<file path="src/rtl/input_conditioner_pkg.sv">
// -----------------------------------------------------------------------------
// input_conditioner_pkg
// Shared definitions for the player input conditioning path.
//   - btn_e            : bit positions of the buttons inside a player vector
//   - *_DEF            : default sizing for the conditioner and its debouncers
//   - socd_clean()     : resolves simultaneous left+right into neither
// Configuration macro: SOCD_CLEAN_EN (consumed by input_conditioner).
// -----------------------------------------------------------------------------
package input_conditioner_pkg;

  // Bit positions of each button inside a per-player vector.
  typedef enum int unsigned {
    BTN_LEFT  = 32'd0,
    BTN_RIGHT = 32'd1,
    BTN_LIGHT = 32'd2,
    BTN_HEAVY = 32'd3,
    BTN_BLOCK = 32'd4
  } btn_e;

  localparam int unsigned NUM_BUTTONS_DEF     = 32'd5;
  localparam int unsigned SYNC_STAGES_DEF     = 32'd2;
  // 5 ms at a 25 MHz pixel clock.
  localparam int unsigned DEBOUNCE_CYCLES_DEF = 32'd125000;
  // 2^17 = 131072 > 125000, so the counter never wraps.
  localparam int unsigned CNT_W_DEF           = 32'd17;

  // Opposite directions held together cancel out: {right,left} = 11 -> 00.
  function automatic logic [1:0] socd_clean(input logic [1:0] right_left);
    logic [1:0] result;
    if (right_left == 2'b11) begin
      result = 2'b00;
    end else begin
      result = right_left;
    end
    return result;
  endfunction

endpackage

</file>
<file path="src/rtl/input_conditioner_debounce.sv">
// -----------------------------------------------------------------------------
// button_debounce
// One active-low push-button: synchroniser, persistence counter, accepted
// (stable) level and a single-cycle press indication.
// Ports:
//   clk     in  pixel clock
//   reset   in  synchronous, active-low reset
//   raw     in  asynchronous pin level, 0 = pressed
//   stable  out debounced level, 1 = pressed (registered)
//   rise    out 1 on the cycle whose closing edge moves stable from 0 to 1
// A new level is accepted only after it has been seen on DEBOUNCE_CYCLES
// consecutive clk edges; any return to the accepted level restarts the count.
// -----------------------------------------------------------------------------
module button_debounce
  import input_conditioner_pkg::*;
#(
  parameter int unsigned SYNC_STAGES     = SYNC_STAGES_DEF,
  parameter int unsigned DEBOUNCE_CYCLES = DEBOUNCE_CYCLES_DEF,
  parameter int unsigned CNT_W           = CNT_W_DEF
) (
  input  logic clk,
  input  logic reset,
  input  logic raw,
  output logic stable,
  output logic rise
);

  localparam logic [CNT_W-1:0] CNT_LAST = CNT_W'(DEBOUNCE_CYCLES - 32'd1);
  localparam logic [CNT_W-1:0] CNT_ONE  = CNT_W'(32'd1);
  localparam logic [CNT_W-1:0] CNT_ZERO = CNT_W'(32'd0);

  logic [SYNC_STAGES-1:0] sync_r;
  logic [CNT_W-1:0]       cnt_r;
  logic                   stable_r;

  logic                   level_s;
  logic [CNT_W-1:0]       cnt_next_s;
  logic                   stable_next_s;

  // Synchroniser chain; loads 1 (released) so reset never looks like a press.
  always_ff @(posedge clk) begin
    if (!reset) begin
      sync_r <= {SYNC_STAGES{1'b1}};
    end else begin
      sync_r <= {sync_r[SYNC_STAGES-2:0], raw};
    end
  end

  // Pins are active-low; everything downstream works in pressed = 1.
  assign level_s = ~sync_r[SYNC_STAGES-1];

  // Persistence counter: count while the synced level disagrees with stable.
  always_comb begin
    cnt_next_s    = cnt_r;
    stable_next_s = stable_r;
    if (level_s == stable_r) begin
      cnt_next_s = CNT_ZERO;
    end else if (cnt_r == CNT_LAST) begin
      // Clearing here keeps the counter inside 0..DEBOUNCE_CYCLES-1.
      stable_next_s = level_s;
      cnt_next_s    = CNT_ZERO;
    end else begin
      cnt_next_s = cnt_r + CNT_ONE;
    end
  end

  // Debounce state registers.
  always_ff @(posedge clk) begin
    if (!reset) begin
      cnt_r    <= CNT_ZERO;
      stable_r <= 1'b0;
    end else begin
      cnt_r    <= cnt_next_s;
      stable_r <= stable_next_s;
    end
  end

  assign stable = stable_r;
  // Combinational so the frame logic can catch a press that lands on a strobe.
  assign rise   = stable_next_s & ~stable_r;

endmodule

</file>
<file path="src/rtl/input_conditioner.sv">
// -----------------------------------------------------------------------------
// input_conditioner
// Synchronises, debounces and frame-aligns both players' active-low buttons
// so game_logic sees values that are constant for a whole video frame.
// Ports:
//   clk           in  pixel clock
//   reset         in  synchronous, active-low reset
//   p1_raw        in  [NUM_BUTTONS] player 1 pins, async, 0 = pressed
//   p2_raw        in  [NUM_BUTTONS] player 2 pins, async, 0 = pressed
//   vsync         in  VGA vsync, active-low, clk domain
//   p1_held       out [NUM_BUTTONS] debounced level captured at last strobe
//   p2_held       out [NUM_BUTTONS] same for player 2
//   p1_pressed    out [NUM_BUTTONS] press edge seen during the previous frame
//   p2_pressed    out [NUM_BUTTONS] same for player 2
//   frame_strobe  out one-cycle pulse on each vsync falling edge
// Configuration macro: SOCD_CLEAN_EN -- when defined, left+right held together
// reads as neither in *_held (press edges are still reported).
// -----------------------------------------------------------------------------
module input_conditioner
  import input_conditioner_pkg::*;
#(
  parameter int unsigned NUM_BUTTONS     = NUM_BUTTONS_DEF,
  parameter int unsigned SYNC_STAGES     = SYNC_STAGES_DEF,
  parameter int unsigned DEBOUNCE_CYCLES = DEBOUNCE_CYCLES_DEF,
  parameter int unsigned CNT_W           = CNT_W_DEF
) (
  input  logic                   clk,
  input  logic                   reset,
  input  logic [NUM_BUTTONS-1:0] p1_raw,
  input  logic [NUM_BUTTONS-1:0] p2_raw,
  input  logic                   vsync,
  output logic [NUM_BUTTONS-1:0] p1_held,
  output logic [NUM_BUTTONS-1:0] p2_held,
  output logic [NUM_BUTTONS-1:0] p1_pressed,
  output logic [NUM_BUTTONS-1:0] p2_pressed,
  output logic                   frame_strobe
);

  localparam logic [NUM_BUTTONS-1:0] BTN_NONE = {NUM_BUTTONS{1'b0}};

  logic [NUM_BUTTONS-1:0] p1_stable_s;
  logic [NUM_BUTTONS-1:0] p2_stable_s;
  logic [NUM_BUTTONS-1:0] p1_rise_s;
  logic [NUM_BUTTONS-1:0] p2_rise_s;
  logic [NUM_BUTTONS-1:0] p1_clean_s;
  logic [NUM_BUTTONS-1:0] p2_clean_s;

  logic                   vsync_d_r;
  logic                   strobe_s;

  logic [NUM_BUTTONS-1:0] p1_pending_r;
  logic [NUM_BUTTONS-1:0] p2_pending_r;
  logic [NUM_BUTTONS-1:0] p1_held_r;
  logic [NUM_BUTTONS-1:0] p2_held_r;
  logic [NUM_BUTTONS-1:0] p1_pressed_r;
  logic [NUM_BUTTONS-1:0] p2_pressed_r;

  // Left/right resolution applied to the level captured into *_held.
  function automatic logic [NUM_BUTTONS-1:0] held_view(input logic [NUM_BUTTONS-1:0] st);
    logic [NUM_BUTTONS-1:0] view;
    view = st;
`ifdef SOCD_CLEAN_EN
    {view[BTN_RIGHT], view[BTN_LEFT]} = socd_clean({st[BTN_RIGHT], st[BTN_LEFT]});
`else
    view = st;
`endif
    return view;
  endfunction

  genvar gi;
  generate
    for (gi = 0; gi < NUM_BUTTONS; gi++) begin : g_btn
      button_debounce #(
        .SYNC_STAGES     (SYNC_STAGES),
        .DEBOUNCE_CYCLES (DEBOUNCE_CYCLES),
        .CNT_W           (CNT_W)
      ) u_p1 (
        .clk    (clk),
        .reset  (reset),
        .raw    (p1_raw[gi]),
        .stable (p1_stable_s[gi]),
        .rise   (p1_rise_s[gi])
      );

      button_debounce #(
        .SYNC_STAGES     (SYNC_STAGES),
        .DEBOUNCE_CYCLES (DEBOUNCE_CYCLES),
        .CNT_W           (CNT_W)
      ) u_p2 (
        .clk    (clk),
        .reset  (reset),
        .raw    (p2_raw[gi]),
        .stable (p2_stable_s[gi]),
        .rise   (p2_rise_s[gi])
      );
    end
  endgenerate

  // Falling-edge detect on vsync; masked during reset so outputs read 0 there.
  assign strobe_s = vsync_d_r & ~vsync & reset;

  // Held-level view for each player at the coming strobe.
  always_comb begin
    p1_clean_s = held_view(p1_stable_s);
    p2_clean_s = held_view(p2_stable_s);
  end

  // vsync delay, sticky press capture and per-frame output registers.
  always_ff @(posedge clk) begin
    if (!reset) begin
      vsync_d_r    <= 1'b1;
      p1_pending_r <= BTN_NONE;
      p2_pending_r <= BTN_NONE;
      p1_held_r    <= BTN_NONE;
      p2_held_r    <= BTN_NONE;
      p1_pressed_r <= BTN_NONE;
      p2_pressed_r <= BTN_NONE;
    end else begin
      vsync_d_r <= vsync;
      if (strobe_s) begin
        // A rise on the strobe cycle goes straight into the new frame's
        // pressed flags and is not carried over in pending.
        p1_held_r    <= p1_clean_s;
        p2_held_r    <= p2_clean_s;
        p1_pressed_r <= p1_pending_r | p1_rise_s;
        p2_pressed_r <= p2_pending_r | p2_rise_s;
        p1_pending_r <= BTN_NONE;
        p2_pending_r <= BTN_NONE;
      end else begin
        p1_held_r    <= p1_held_r;
        p2_held_r    <= p2_held_r;
        p1_pressed_r <= p1_pressed_r;
        p2_pressed_r <= p2_pressed_r;
        p1_pending_r <= p1_pending_r | p1_rise_s;
        p2_pending_r <= p2_pending_r | p2_rise_s;
      end
    end
  end

  assign p1_held      = p1_held_r;
  assign p2_held      = p2_held_r;
  assign p1_pressed   = p1_pressed_r;
  assign p2_pressed   = p2_pressed_r;
  assign frame_strobe = strobe_s;

endmodule

</file>
<file path="config.mk">
export PLATFORM = asap7
export DESIGN_NAME = input_conditioner
export DESIGN_NICKNAME = d
export VERILOG_FILES = /design/src/rtl/input_conditioner_pkg.sv /design/src/rtl/input_conditioner_debounce.sv /design/src/rtl/input_conditioner.sv
export SDC_FILE = /design/constraint.sdc
export NUM_CORES = 1
export LEC_CHECK = 0
export BUFFER_PORTS_ARGS = -buffer_cell BUFx2_ASAP7_75t_R
export CORE_MARGIN = 2.5
export CORE_UTILIZATION = 56
export CORNER = TC
export DETAILED_ROUTE_END_ITERATION = 7
export PLACE_DENSITY = 0.78
export SLEW_MARGIN = 10
export SYNTH_ARGS = -nofsm -noshare
export SYNTH_HDL_FRONTEND = slang
export SYNTH_HIERARCHICAL = 1
export SYNTH_MINIMUM_KEEP_SIZE = 0
export SYNTH_SLANG_ARGS = --single-unit
export TNS_END_PERCENT = 50
</file>
<file path="constraint.sdc">
# times in ps, capacitances in fF
create_clock -name clk -period 230 [get_ports clk]
set_input_delay 46 -clock clk [delete_from_list [all_inputs] [get_ports clk]]
set_output_delay 46 -clock clk [all_outputs]
set_load 5 [all_outputs]
</file>
* Yosys cells after proc, flatten, opt, wreduce, memory -nomap -nowiden *
Cells that the tools add are included.

storage, ports and cells
  latch bits = 0
  bits of input ports = 13
  register bits after elaboration = 231
  output and inout bits = 21
  memories = 0
  bits in read-only memories = 0
  memory bits (writable) = 0

cells by class
  equal/unequal tests = 20
  $mul = 0
  reduce and logical (&&, ||, !) cells = 11
  order comparisons = 0
  div/mod/pow operators = 0
  shift operators = 0
  bitwise logic cells = 36
  $add $sub $neg = 10
  muxes and demuxes = 20

operator list
  cell                   count
  $add 17x1->17 const B  10
  $eq 17x17->1 const B   10
  $reduce_or 3->1        10
  $not 1->1              22
  $mux 1                 20
  $and 1x1->1            12
  $eq 1x1->1             10
  $or 5x5->5             2
  $reduce_or 2->1        1

* Longest topological paths before layout *
Gate-level depths: netlist of run 1.

  depth in word-level cells = 5
  mapped depth = 7
  mapped depth without buffers = 7

* Hierarchy *
Netlist of run 1, hierarchy kept.

by module, submodules not included
  module             area an instance (um^2)  cells each  times used  sequential area each (um^2)
  button_debounce    13.414                   95          10          5.832
  input_conditioner  17.613                   135         1           9.040

* Least setup slack after synthesis of run 1 *
OpenSTA, ideal clock, no wires.

  kind = flip-flop to flip-flop
  start = register g_btn[0].u_p1.cnt_r[0]
  end = register g_btn[0].u_p1.cnt_r[10]
  path buffers = 1
  cell stages (with the launch flop) = 6
  setup time = 16.9 ps
  slack = -19.5 ps
  period minus slack after synthesis = 249.5 ps
  arrival time = 232.6 ps
  cell sequence = DFFHQNx1 > OR4x1 > BUFx6f > OR4x2 > XOR2x2 > AND2x2

on the way
  word-level cells in the longest chain between the ends = 2
  elaborated cells on any way between the ends = 3

RTL lines
  item                                                                   RTL line                          text
  start, declared                                                        input_conditioner_debounce.sv:33  logic [CNT_W-1:0] cnt_r;
  start signal, assigned                                                 input_conditioner_debounce.sv:73  cnt_r <= cnt_next_s;
  parallel branches: the longest is 2 deep, another holds $add 17x1->17  n/a

Parallel ways; which one is timed is not known.
A chain may end at the register's enable or synchronous reset.

* Worst setup path in the final report of run 1 *
  start = register vsync_d_r
  end = output port frame_strobe

on the way
  word-level cells in the longest chain between the ends = 2

RTL lines
  item                       RTL line                  text
  start, declared            input_conditioner.sv:48   logic vsync_d_r;
  start signal, assigned     input_conditioner.sv:119  vsync_d_r <= vsync;
  $and 1x1->1 (2 in series)  input_conditioner.sv:100  assign strobe_s = vsync_d_r & ~vsync & reset;
  end, declared              input_conditioner.sv:36   output logic frame_strobe

No other way between the ends.

==> summary.md, run 1 <==
| Metric | Value |
|---|---|
| Post-DP HPWL | `1830 µm` |
| Req. time, crit path | `184 ps` |
| Congestion Overflow GR | `0` |
| Critical path arrival | `236 ps` |
| Post-Route WL | `2950 µm` |
| Clock Latency Late Sink | `100 ps` |
| GRT Util Overall | `0.0701` |
| Crit path kind | `register to output pin` |
| Ys async rst share | `0` |
| GPL Wtd Cong | `0.544` |
| Element type at the critical path end | `output pin` |
| R2r worst-path depth | `7` |
| Final Util | `0.733` |
| IO buf count | `33` |
| M4 usage | `0.0150` |
| Sequential cell area | `67.4 µm²` |
| Minimum clock period | `282 ps` |
| Number of fill cells | `1,167` |
| Die Span Y | `21.5 µm` |
| Final hold slack | `5.08 ps` |
| Largest net degree at the start of global routing | `25` |
| Total iterations of the first detailed-routing run | `4` |
| RR Endpoint | `p2_pressed[0]` |
| TritonCTS Buffers | `27` |
| Pre-CTS WS | `-31.7 ps` |
| Post-synth top area share | `0.444` |
| M3 GRT Util | `0.154` |
| Worst Tran Pin Value | `55.3 ps` |
| Startpoint Class | `register` |
| DR iter-0 viols | `186` |
| Number of diodes | `0` |
| Syn Nets | `1,098` |
| Core Rows | `60` |
| Multi-input gate area | `78.6 µm²` |
| Synth Register Bits | `231` |
| Clock Sinks | `231` |
| Power per cell area | `11,600 nW/µm²` |
| DR vias/cell | `7.03` |
| Worst vdd ir | `8.96 mV` |
| LEAKAGE | `214 nW` |
| Area grow syn2layout | `28.4%` |
| Fmax | `3.55 GHz` |
| Outcome | `finished, violations left` |
| Skew final | `7.60 ps` |
| Placed cell count | `1,403` |
| CP Launch Point | `vsync_d_r` |
| MaxCap Viol Count | `0` |
| Global route hottest layer | `M2` |
| Die ar. | `461 µm²` |
| Synth cell count leaders | `231 x DFFHQNx1, 141 x NAND2x1, 110 x AND3x1` |
| Worst Hold Class | `primary input to register` |
| Top cells by area, synth | `DFFHQNx1 44%, NAND2x1 8.1%, AND3x1 6.3%` |
| CTS tree | `built` |
| Chip width | `21.5 µm` |
| Final std cells w/o fill | `1,613` |
| Failing checks | `negative setup slack` |
| Main synth FF type | `DFFHQNx1` |
| Final hold violations | `0` |
| Via count | `11,300` |
| M3 wire len | `1550 µm` |
| Synth Area per Inst | `0.140 µm²` |
| M2 Use GR | `0.156` |
| Most common cell in the netlist | `DFFHQNx1` |
| Core Area | `266 µm²` |
| Routed Antenna Nets | `0` |
| R2R setup slack | `-21 ps` |
| Setup crit end | `frame_strobe` |
| RSZ-0062 raised after global routing | `yes` |
| Worst reg2reg startpoint | `g_btn[0].u_p2/cnt_r[10]` |
| Num ports | `34` |
| Synthesized cell area | `152 µm²` |
| Final setup viols | `153` |
| Slew Viols, Final | `0` |
| # DRC | `0` |
| Yosys cell types | `27` |
| Worst setup margin | `-51.7 ps` |
| First-pass GRT wire length | `4550 µm` |
| Root buffer cell | `BUFx4` |
| Max_slew headroom | `0.827` |
| M2 wire length | `1080 µm` |
| Yosys top cell by area | `DFFHQNx1` |
| Share of post-route cells with drive strength above 1 | `0.492` |
| Drt wl/cell | `1.83 µm` |
| Critical path peak fanout | `2` |
| Bufs on Longest Clock Path | `3` |
| Synth Instances | `1,085` |
| M4 routed WL | `250 µm` |
| Seq/Total Area, Yosys | `0.444` |
| Nets | `1,487` |
| Period utilization | `1.22` |
| Vias in the first global route | `10,400` |
| CTS clk-pin slew, worst paths | `17 ps` |
| Initial core utilization | `0.571` |
| Syn. warnings | `42` |
| CTS HTree Levels | `1` |
## logic make-up after synthesis
logic type	count (synthesis)	synth area share
AND/OR/NAND/NOR	533	0.336
XOR/XNOR	30	0.0317
AO/OA/AOI/OAI	150	0.128
buffers and inverters	141	0.0609
flip-flops	231	0.444
## repair_timing
item                                   in CTS  in global routing
cloned                                      8                  3
setup endpoints to repair                 146                170
resized for setup                          62                 17
endpoints found under the hold margin      17                  0
setup buffers                              66                 48
hold buffers                               37                  0
pin swaps                                  80                 95
## placed cells by master, fill, tap and decap left out, types with 24 or more instances in the layout
| cell | n |
|---|---|
| BUFx3 | 319 |
| DFFHQNx1 | 231 |
| NAND2x1 | 141 |
| AND3x1 | 110 |
| INVx1 | 98 |
| OA211x2 | 70 |
| BUFx2 | 60 |
| OR3x1 | 59 |
| OAI21x1 | 50 |
| OR4x2 | 39 |
| AND2x2 | 34 |
| OR2x2 | 30 |
| BUFx8 | 24 |
## area by class of cell
| type | instances | area share |
|---|---|---|
| Timing Repair Buffer | 388 | 0.176 |
| Clock buffer | 46 | 0.0329 |
| Sequential cell | 231 | 0.346 |
| Tap cell | 120 | 0.0180 |
| Clock inverter | 2 | 0.000748 |
| Multi-Input combinational cell | 724 | 0.403 |
| Inverter | 102 | 0.0233 |
## per-stage QoR
stage	TNS, ps	area [µm²]	total power [mW]
final	-1492	195	2.26
after CTS	-819	189	2.26
after detailed placement	-1528	171	1.34
after floorplan	-909	152	1.31
after global placement	-1351	171	1.34
after global routing	-2294	195	2.31
## flip-flops by register name (all words and copies together), names as in the netlist, 10 cells and up
| signal | cells |
|---|---|
| g_btn.u_p1/cnt_r | 85 |
| g_btn.u_p2/cnt_r | 85 |
| g_btn.u_p1/sync_r | 10 |
| g_btn.u_p2/sync_r | 10 |
## critical path, stage by stage, from the launching register on
cell      delay [ps]
DFFHQNx1          57
OR2x6             32
INVx3              8
AND2x4            19
BUFx6f            18
## power by group
group	switching [mW]	internal [mW]	leakage, nW
Sequential	0.00709	1.20	50.7
Clock	0.416	0.507	8.42
Combinational	0.0581	0.0660	155
## how the worst min path moves through the flow
stage	startpoint	cells past startpoint	end	slack [ps]
2_1_floorplan	reset	1	g_btn[0].u_p1/sync_r[1]	41
3_3_place_gp	g_btn[3].u_p2/sync_r[0]	1	g_btn[3].u_p2/sync_r[1]	46
3_5_place_dp	g_btn[2].u_p1/sync_r[0]	1	g_btn[2].u_p1/sync_r[1]	46
4_1_cts	reset	4	g_btn[1].u_p1/sync_r[1]	3
5_1_grt	reset	4	g_btn[1].u_p1/sync_r[1]	2
6_report	reset	4	g_btn[1].u_p1/sync_r[1]	5
## layer usage
metal  share of wire  vias up
M7                 0        -
M6                 0        0
M5             0.024        0
M4             0.085       59
M3              0.53      499
M2              0.37     6170
M1                 -     4610
Power figures use the tool's default switching activity.
==> run 2, diff against run 1 <==
ABC_AREA = 1   (was default)
CORE_UTILIZATION = 57   (was 56)
PLACE_DENSITY = 0.83   (was 0.78)
==> summary.md, run 2 <==
| Metric | Value |
|---|---|
| Initial core utilization | `0.580 (+0.00955)` |
| LEAKAGE | `255 nW (+19%)` |
| Skew final | `8.54 ps (+0.936 ps)` |
| Synthesized cell area | `203 µm² (+34%)` |
| Max_slew headroom | `0.798 (-0.0294)` |
| Synth Instances | `1,536 (+42%)` |
| Crit path kind | `register to output pin` |
| Startpoint Class | `register` |
| Congestion Overflow GR | `0 (unchanged)` |
| Total iterations of the first detailed-routing run | `4 (unchanged)` |
| Core Rows | `69 (+15%)` |
| Placed cell count | `1,945 (+39%)` |
| Top delay family on crit path | `flip-flops` |
| Pwr Total | `2.34 mW (+3.7%)` |
| Synth Area per Inst | `0.132 µm² (-5.5%)` |
| Drt wl/cell | `1.53 µm (-16%)` |
| RSZ-0062 raised after global routing | `yes` |
| Top flop regs | `g_btn.u_p1/cnt_r x85, g_btn.u_p2/cnt_r x85` |
| Element type at the critical path end | `output pin` |
| Core Area | `350 µm² (+32%)` |
| TritonCTS Buffers | `29 (+7.4%)` |
| Nets | `1,947 (+31%)` |
| Largest net degree at the start of global routing | `21 (-16%)` |
| Synth cell count leaders | `332 x NOR2x1, 231 x DFFHQNx1, 221 x NAND2x1` |
| Share of post-route cells with drive strength above 1 | `0.432 (-0.0602)` |
| Final setup viols | `22 (-86%)` |
| Crit-path cells | `NOR2x1, BUFx3` |
| Internal | `1.87 mW (+4.9%)` |
| Bufs on Longest Clock Path | `3 (unchanged)` |
| Top cells by area, synth | `DFFHQNx1 33%, NOR2x1 14%, NAND2x1 9.5%` |
| Period utilization | `1.05 (-0.177)` |
| First-pass GRT wire length | `5400 µm (+18%)` |
| Area grow syn2layout | `21.9%` |
| Failing checks | `negative setup slack` |
| Final hold slack | `7.09 ps (+2.01 ps)` |
| Yosys top cell by area | `DFFHQNx1` |
| Worst Hold Class | `primary input to register` |
| Final Util | `0.707 (-0.0258)` |
| DR iter-0 viols | `142 (-24%)` |
| Worst vdd ir | `5.21 mV (-42%)` |
| Chip width | `23.9 µm (+11%)` |
| Req. time, crit path | `184 ps (about the same)` |
| Final hold violations | `0 (unchanged)` |
| Synth Register Bits | `231 (unchanged)` |
| GRT Util Overall | `0.0677 (-0.00245)` |
| Ys async rst share | `0 (unchanged)` |
| # DRC | `0 (unchanged)` |
| Post-Route WL | `3190 µm (+8.2%)` |
| Most common cell after layout, fill and taps aside | `NOR2x1` |
| Main synth FF type | `DFFHQNx1` |
| Number of diodes | `0 (unchanged)` |
| Routed Antenna Nets | `0 (unchanged)` |
| Final std cells w/o fill | `2,089 (+30%)` |
| Net Switching | `0.478 mW (-0.64%)` |
| Critical path buffers and inverters | `1 (-1)` |
| Worst Tran Pin Value | `64.7 ps (+9.41 ps)` |
| Post-synth top area share | `0.332 (-0.112)` |
| Number of fill cells | `1,694 (+45%)` |
| IO buf count | `33 (unchanged)` |
| Slew Viols, Final | `0 (unchanged)` |
| CTS clk-pin slew, worst paths | `16 ps (about the same)` |
| Worst setup margin | `-11.1 ps (+40.7 ps)` |
| Worst path slowest cell | `DFFHQNx1` |
| M4 usage | `0.0133 (-0.00166)` |
| Sequential share of power | `0.514 (-0.022)` |
| Power per cell area | `9470 nW/µm² (-18%)` |
| MaxCap Viol Count | `0 (unchanged)` |
| CTS tree | `built` |
| M2 Use GR | `0.152 (-0.00350)` |
| Most common cell in the netlist | `NOR2x1` |
| Syn. warnings | `42 (unchanged)` |
| Die ar. | `570 µm² (+24%)` |
| Seq/Total Area, Yosys | `0.332 (-0.112)` |
| Clock Latency Late Sink | `101 ps (+2 ps)` |
| Post-DP Area | `230 µm² (+34%)` |
| Yosys cell types | `26 (-3.7%)` |
| Global route hottest layer | `M2` |
| Commonest non-fill, non-tap cells in the layout | `323 x NOR2x1, 303 x BUFx3, 227 x DFFHQNx1` |
| Num ports | `34 (unchanged)` |
| Clk pwr share | `0.451 (+0.042)` |
| Syn Nets | `1,549 (+41%)` |
| DR vias/cell | `6.09 (-13%)` |
| Clock Sinks | `231 (unchanged)` |
| Design area | `248 µm² (+27%)` |
| Minimum clock period | `241 ps (-40.7 ps)` |
| Die Span Y | `23.9 µm (+11%)` |
| Post-DP HPWL | `2460 µm (+34%)` |
| Critical path arrival | `195 ps (-41 ps)` |
| M3 GRT Util | `0.149 (-0.00484)` |
| Vias in the first global route | `12,600 (+21%)` |
| Combinational fraction of design power | `0.035 (-0.020)` |
| Via count | `12,700 (+12%)` |
| Fmax | `4.15 GHz (+17%)` |
| Critical path peak fanout | `2 (unchanged)` |
| Outcome | `finished, violations left` |
| Net Sw Frac | `0.204 (-0.00894)` |
| Root buffer cell | `BUFx4` |
| CTS HTree Levels | `1 (unchanged)` |
| GPL Wtd Cong | `0.529 (-2.8%)` |
| Worst stage delay on the critical path | `57 ps (about the same)` |
run 2: logic make-up after synthesis:
group           Yosys count  share of synthesized area
simple gates            883                      0.450
buf+inv                 191                     0.0621
compound gates          111                     0.0616
xor+xnor                120                     0.0948
flops                   231                      0.332
run 2: power by group through the flow:
stage          clock (mW)  combinational (mW)  sequential (mW)
2_1_floorplan           0              0.0527             1.24
3_3_place_gp            0              0.0693             1.24
3_5_place_dp            0              0.0697             1.24
4_1_cts              1.07              0.0798             1.20
5_1_grt              1.11              0.0868             1.20
6_report             1.06              0.0824             1.20
run 2: final cells by class:
class / instances / area (µm²) / share of cell area
multi-input cells: 1114 / 124 / 0.501
flip-flops and latches: 231 / 67.4 / 0.272
repair buffers: 395 / 36.4 / 0.147
inverters: 163 / 8.05 / 0.0325
clock buffers: 48 / 7.70 / 0.0311
well taps: 138 / 4.02 / 0.0163
run 2: final timing paths:
check | startpoint | endpoint | slack, ps | cells after the start
setup / recovery | vsync_d_r | frame_strobe | -11 | 2
hold / removal | p1_raw[0] | g_btn[0].u_p1/sync_r[0] | 7 | 4
setup reg to reg | g_btn[4].u_p2/cnt_r[10] | p2_pressed[4] | -0.5 | 8
hold reg to reg | g_btn[3].u_p1/sync_r[0] | g_btn[3].u_p1/sync_r[1] | 43 | 1
run 2: worst register-to-register path, stage by stage, from the launching register on:
cell	delay, ps
DFFHQNx1	64
INVx1	19
NOR2x1	13
AND4x1	29
AND4x1	30
INVx1	10
NAND2x1	16
NAND3x1	17
NAND2x2	13
run 2: through the flow:
stage          TNS, ps  setup slack, ps
6_report          -109            -11.1
3_5_place_dp     -11.8            -3.82
4_1_cts           -252            -16.2
2_1_floorplan    -2069            -23.6
5_1_grt           -453            -23.6
3_3_place_gp   -0.0240          -0.0240
run 2: per-layer routing:
layer / vias up / wire length, µm
M7: - / 0
M6: 0 / 0
M5: 0 / 52
M4: 53 / 183
M3: 290 / 1650
M2: 6889 / 1300
M1: 5498 / -
run 2: repair_timing:
action	in CTS	in global routing
pin swaps	4	47
hold buffers	32	4
endpoints found under the setup margin	25	124
hold endpoints to repair	20	3
gates resized for setup	35	52
gates cloned	0	4
setup buffers	8	48
==> run 3, diff against run 2 <==
SETUP_SLACK_MARGIN = 5.0   (was default)
==> summary.md, run 3 (synthesized netlist as in run 2, its figures left out) <==
| Metric | Value |
|---|---|
| Outcome | `finished, violations left` |
| Failing checks | `negative setup slack` |
| Minimum clock period | `241 ps (-0.161 ps)` |
| Die ar. | `570 µm² (unchanged)` |
| Commonest non-fill, non-tap cells in the layout | `338 x BUFx3, 300 x NOR2x1, 227 x DFFHQNx1` |
| Drt wl/cell | `1.56 µm (+2.2%)` |
| TritonCTS Buffers | `29 (unchanged)` |
| M2 wire length | `1330 µm (+1.6%)` |
| Crit-path cells | `NOR2x1, BUFx3` |
| M3 wire len | `1740 µm (+5.7%)` |
| Post-Route WL | `3320 µm (+4.1%)` |
| First-pass GRT wire length | `5440 µm (+0.78%)` |
| Fmax | `4.15 GHz (about the same)` |
| Final setup TNS | `-110 ps (-1.61 ps)` |
| DR vias/cell | `6.06 (-0.54%)` |
| Final Util | `0.724 (+0.0170)` |
| Req. time, crit path | `184 ps (about the same)` |
| GPL Wtd Cong | `0.529 (unchanged)` |
| Max_slew headroom | `0.801 (+0.00324)` |
| Worst Hold End | `g_btn[0].u_p1/sync_r[0]` |
| LEAKAGE | `266 nW (+4.2%)` |
| M4 routed WL | `201 µm (+9.8%)` |
| Power per cell area | `9250 nW/µm² (-2.3%)` |
| GRT Util Overall | `0.0683 (+0.000576)` |
| Design area | `254 µm² (+2.4%)` |
| Sequential cell area | `67.4 µm² (unchanged)` |
| Post-DP HPWL | `2460 µm (unchanged)` |
| Slew Viols, Final | `0 (unchanged)` |
| R2R setup slack | `-0.3 ps (about the same)` |
| Startpoint Class | `register` |
| DR iter-0 viols | `140 (-1.4%)` |
| Worst vdd ir | `5.35 mV (+2.7%)` |
| Clock Latency Late Sink | `101 ps (about the same)` |
| Initial core utilization | `0.580 (unchanged)` |
| Critical path peak fanout | `2 (unchanged)` |
| Root buffer cell | `BUFx4` |
| Final std cells w/o fill | `2,127 (+1.8%)` |
| Top flop regs | `g_btn.u_p1/cnt_r x85, g_btn.u_p2/cnt_r x85` |
| Routed Antenna Nets | `0 (unchanged)` |
| Vias in the first global route | `12,700 (+0.35%)` |
| Multi-input gate area | `126 µm² (+1.8%)` |
| Worst setup margin | `-10.9 ps (+0.161 ps)` |
| Post-DP Area | `230 µm² (unchanged)` |
| Largest net degree at the start of global routing | `21 (unchanged)` |
| Num ports | `34 (unchanged)` |
| Total iterations of the first detailed-routing run | `3 (-1)` |
| CTS HTree Levels | `1 (unchanged)` |
| Pre-CTS WS | `-3.82 ps (unchanged)` |
| Core Area | `350 µm² (unchanged)` |
| IO buf count | `33 (unchanged)` |
| CTS tree | `built` |
| Element type at the critical path end | `output pin` |
| Share of post-route cells with drive strength above 1 | `0.463 (+0.0310)` |
| Final hold slack | `7.06 ps (-0.0338 ps)` |
| Hold Startpoint | `p1_raw[0]` |
| Final hold violations | `0 (unchanged)` |
| Most common cell after layout, fill and taps aside | `BUFx3` |
| Crit path kind | `register to output pin` |
| RR Endpoint | `p1_pressed[3]` |
| RSZ-0062 raised after global routing | `yes` |
| Critical path buffers and inverters | `1 (unchanged)` |
| Congestion Overflow GR | `0 (unchanged)` |
| Bufs on Longest Clock Path | `3 (unchanged)` |
| Period utilization | `1.05 (about the same)` |
| Worst stage delay on the critical path | `57 ps (about the same)` |
| R2r worst-path depth | `8 (unchanged)` |
| Worst Hold Class | `primary input to register` |
| Skew final | `8.36 ps (-0.174 ps)` |
| Number of diodes | `0 (unchanged)` |
| Chip width | `23.9 µm (unchanged)` |
| Top delay family on crit path | `flip-flops` |
| Die Span Y | `23.9 µm (unchanged)` |
| Worst reg2reg startpoint | `g_btn[3].u_p1/cnt_r[10]` |
| Final setup viols | `22 (unchanged)` |
| # DRC | `0 (unchanged)` |
| Core Rows | `69 (unchanged)` |
| Pwr Total | `2.35 mW (about the same)` |
| Clock Sinks | `231 (unchanged)` |
| Placed cell count | `1,945 (unchanged)` |
| MaxCap Viol Count | `0 (unchanged)` |
| Hold path cells | `4 (unchanged)` |
| Number of fill cells | `1,646 (-2.8%)` |
| Area grow syn2layout | `24.8%` |
| Critical path arrival | `195 ps (about the same)` |
| Worst Tran Pin Value | `63.7 ps (-1.04 ps)` |
| Nets | `1,985 (+2.0%)` |
| CTS clk-pin slew, worst paths | `16 ps (about the same)` |
| Via count | `12,900 (+1.3%)` |
| Worst path slowest cell | `DFFHQNx1` |
-- run 3: cell count changes in the layout (fill, tap and decap cells not counted), sizes merged --
cell,previous run,this run
BUF,443,481
-- run 3: worst reg2reg max path, stage delays in order (launching register included) --
cell,delay [ps]
DFFHQNx1,61
INVx1,19
NOR2x1,15
AND4x1,32
AND4x1,30
INVx1,11
NAND2x1,17
NAND3x1,17
NAND2x2,12
-- run 3: how the worst max path moves through the flow --
stage	end	slack [ps]	cells after the start	start
floorplan	g_btn[0].u_p1/cnt_r[11]	-24	7	g_btn[0].u_p1/cnt_r[0]
global placement	g_btn[2].u_p2/cnt_r[15]	-0.02	7	g_btn[2].u_p2/cnt_r[1]
detailed placement	g_btn[0].u_p1/cnt_r[15]	-4	7	g_btn[0].u_p1/cnt_r[1]
CTS	p1_pressed[2]	-16	2	p1_pressed[2]
global route	frame_strobe	-24	2	vsync_d_r
finish	frame_strobe	-11	2	vsync_d_r
-- run 3: per-layer routing --
metal / track usage / up-vias / share of wire
M7: 0 / - / 0
M6: 0 / 0 / 0
M5: 0.0101 / 0 / 0.015
M4: 0.0133 / 49 / 0.061
M3: 0.149 / 311 / 0.52
M2: 0.154 / 6963 / 0.40
M1: - / 5569 / -
-- run 3: layout make-up --
class | instances | area share
Multi-Input combinational cell | 1114 | 0.498
Sequential cell | 231 | 0.266
Timing Repair Buffer | 433 | 0.157
Inverter | 163 | 0.0321
Clock buffer | 48 | 0.0304
Tap cell | 138 | 0.0159
-- run 3: power by group --
part	total, mW	switching [mW]	internal (mW)
logic	0.0837	0.0478	0.0357
clock network	1.06	0.426	0.631
registers	1.20	0.00553	1.20
-- run 3: repair_timing --
item,4_1_cts,5_1_grt
endpoints found under the hold margin,20,3
hold buffers,32,4
pin swaps,33,123
endpoints found under the setup margin,50,170
setup buffers,24,67
cloned,0,7
gates resized for setup,58,76
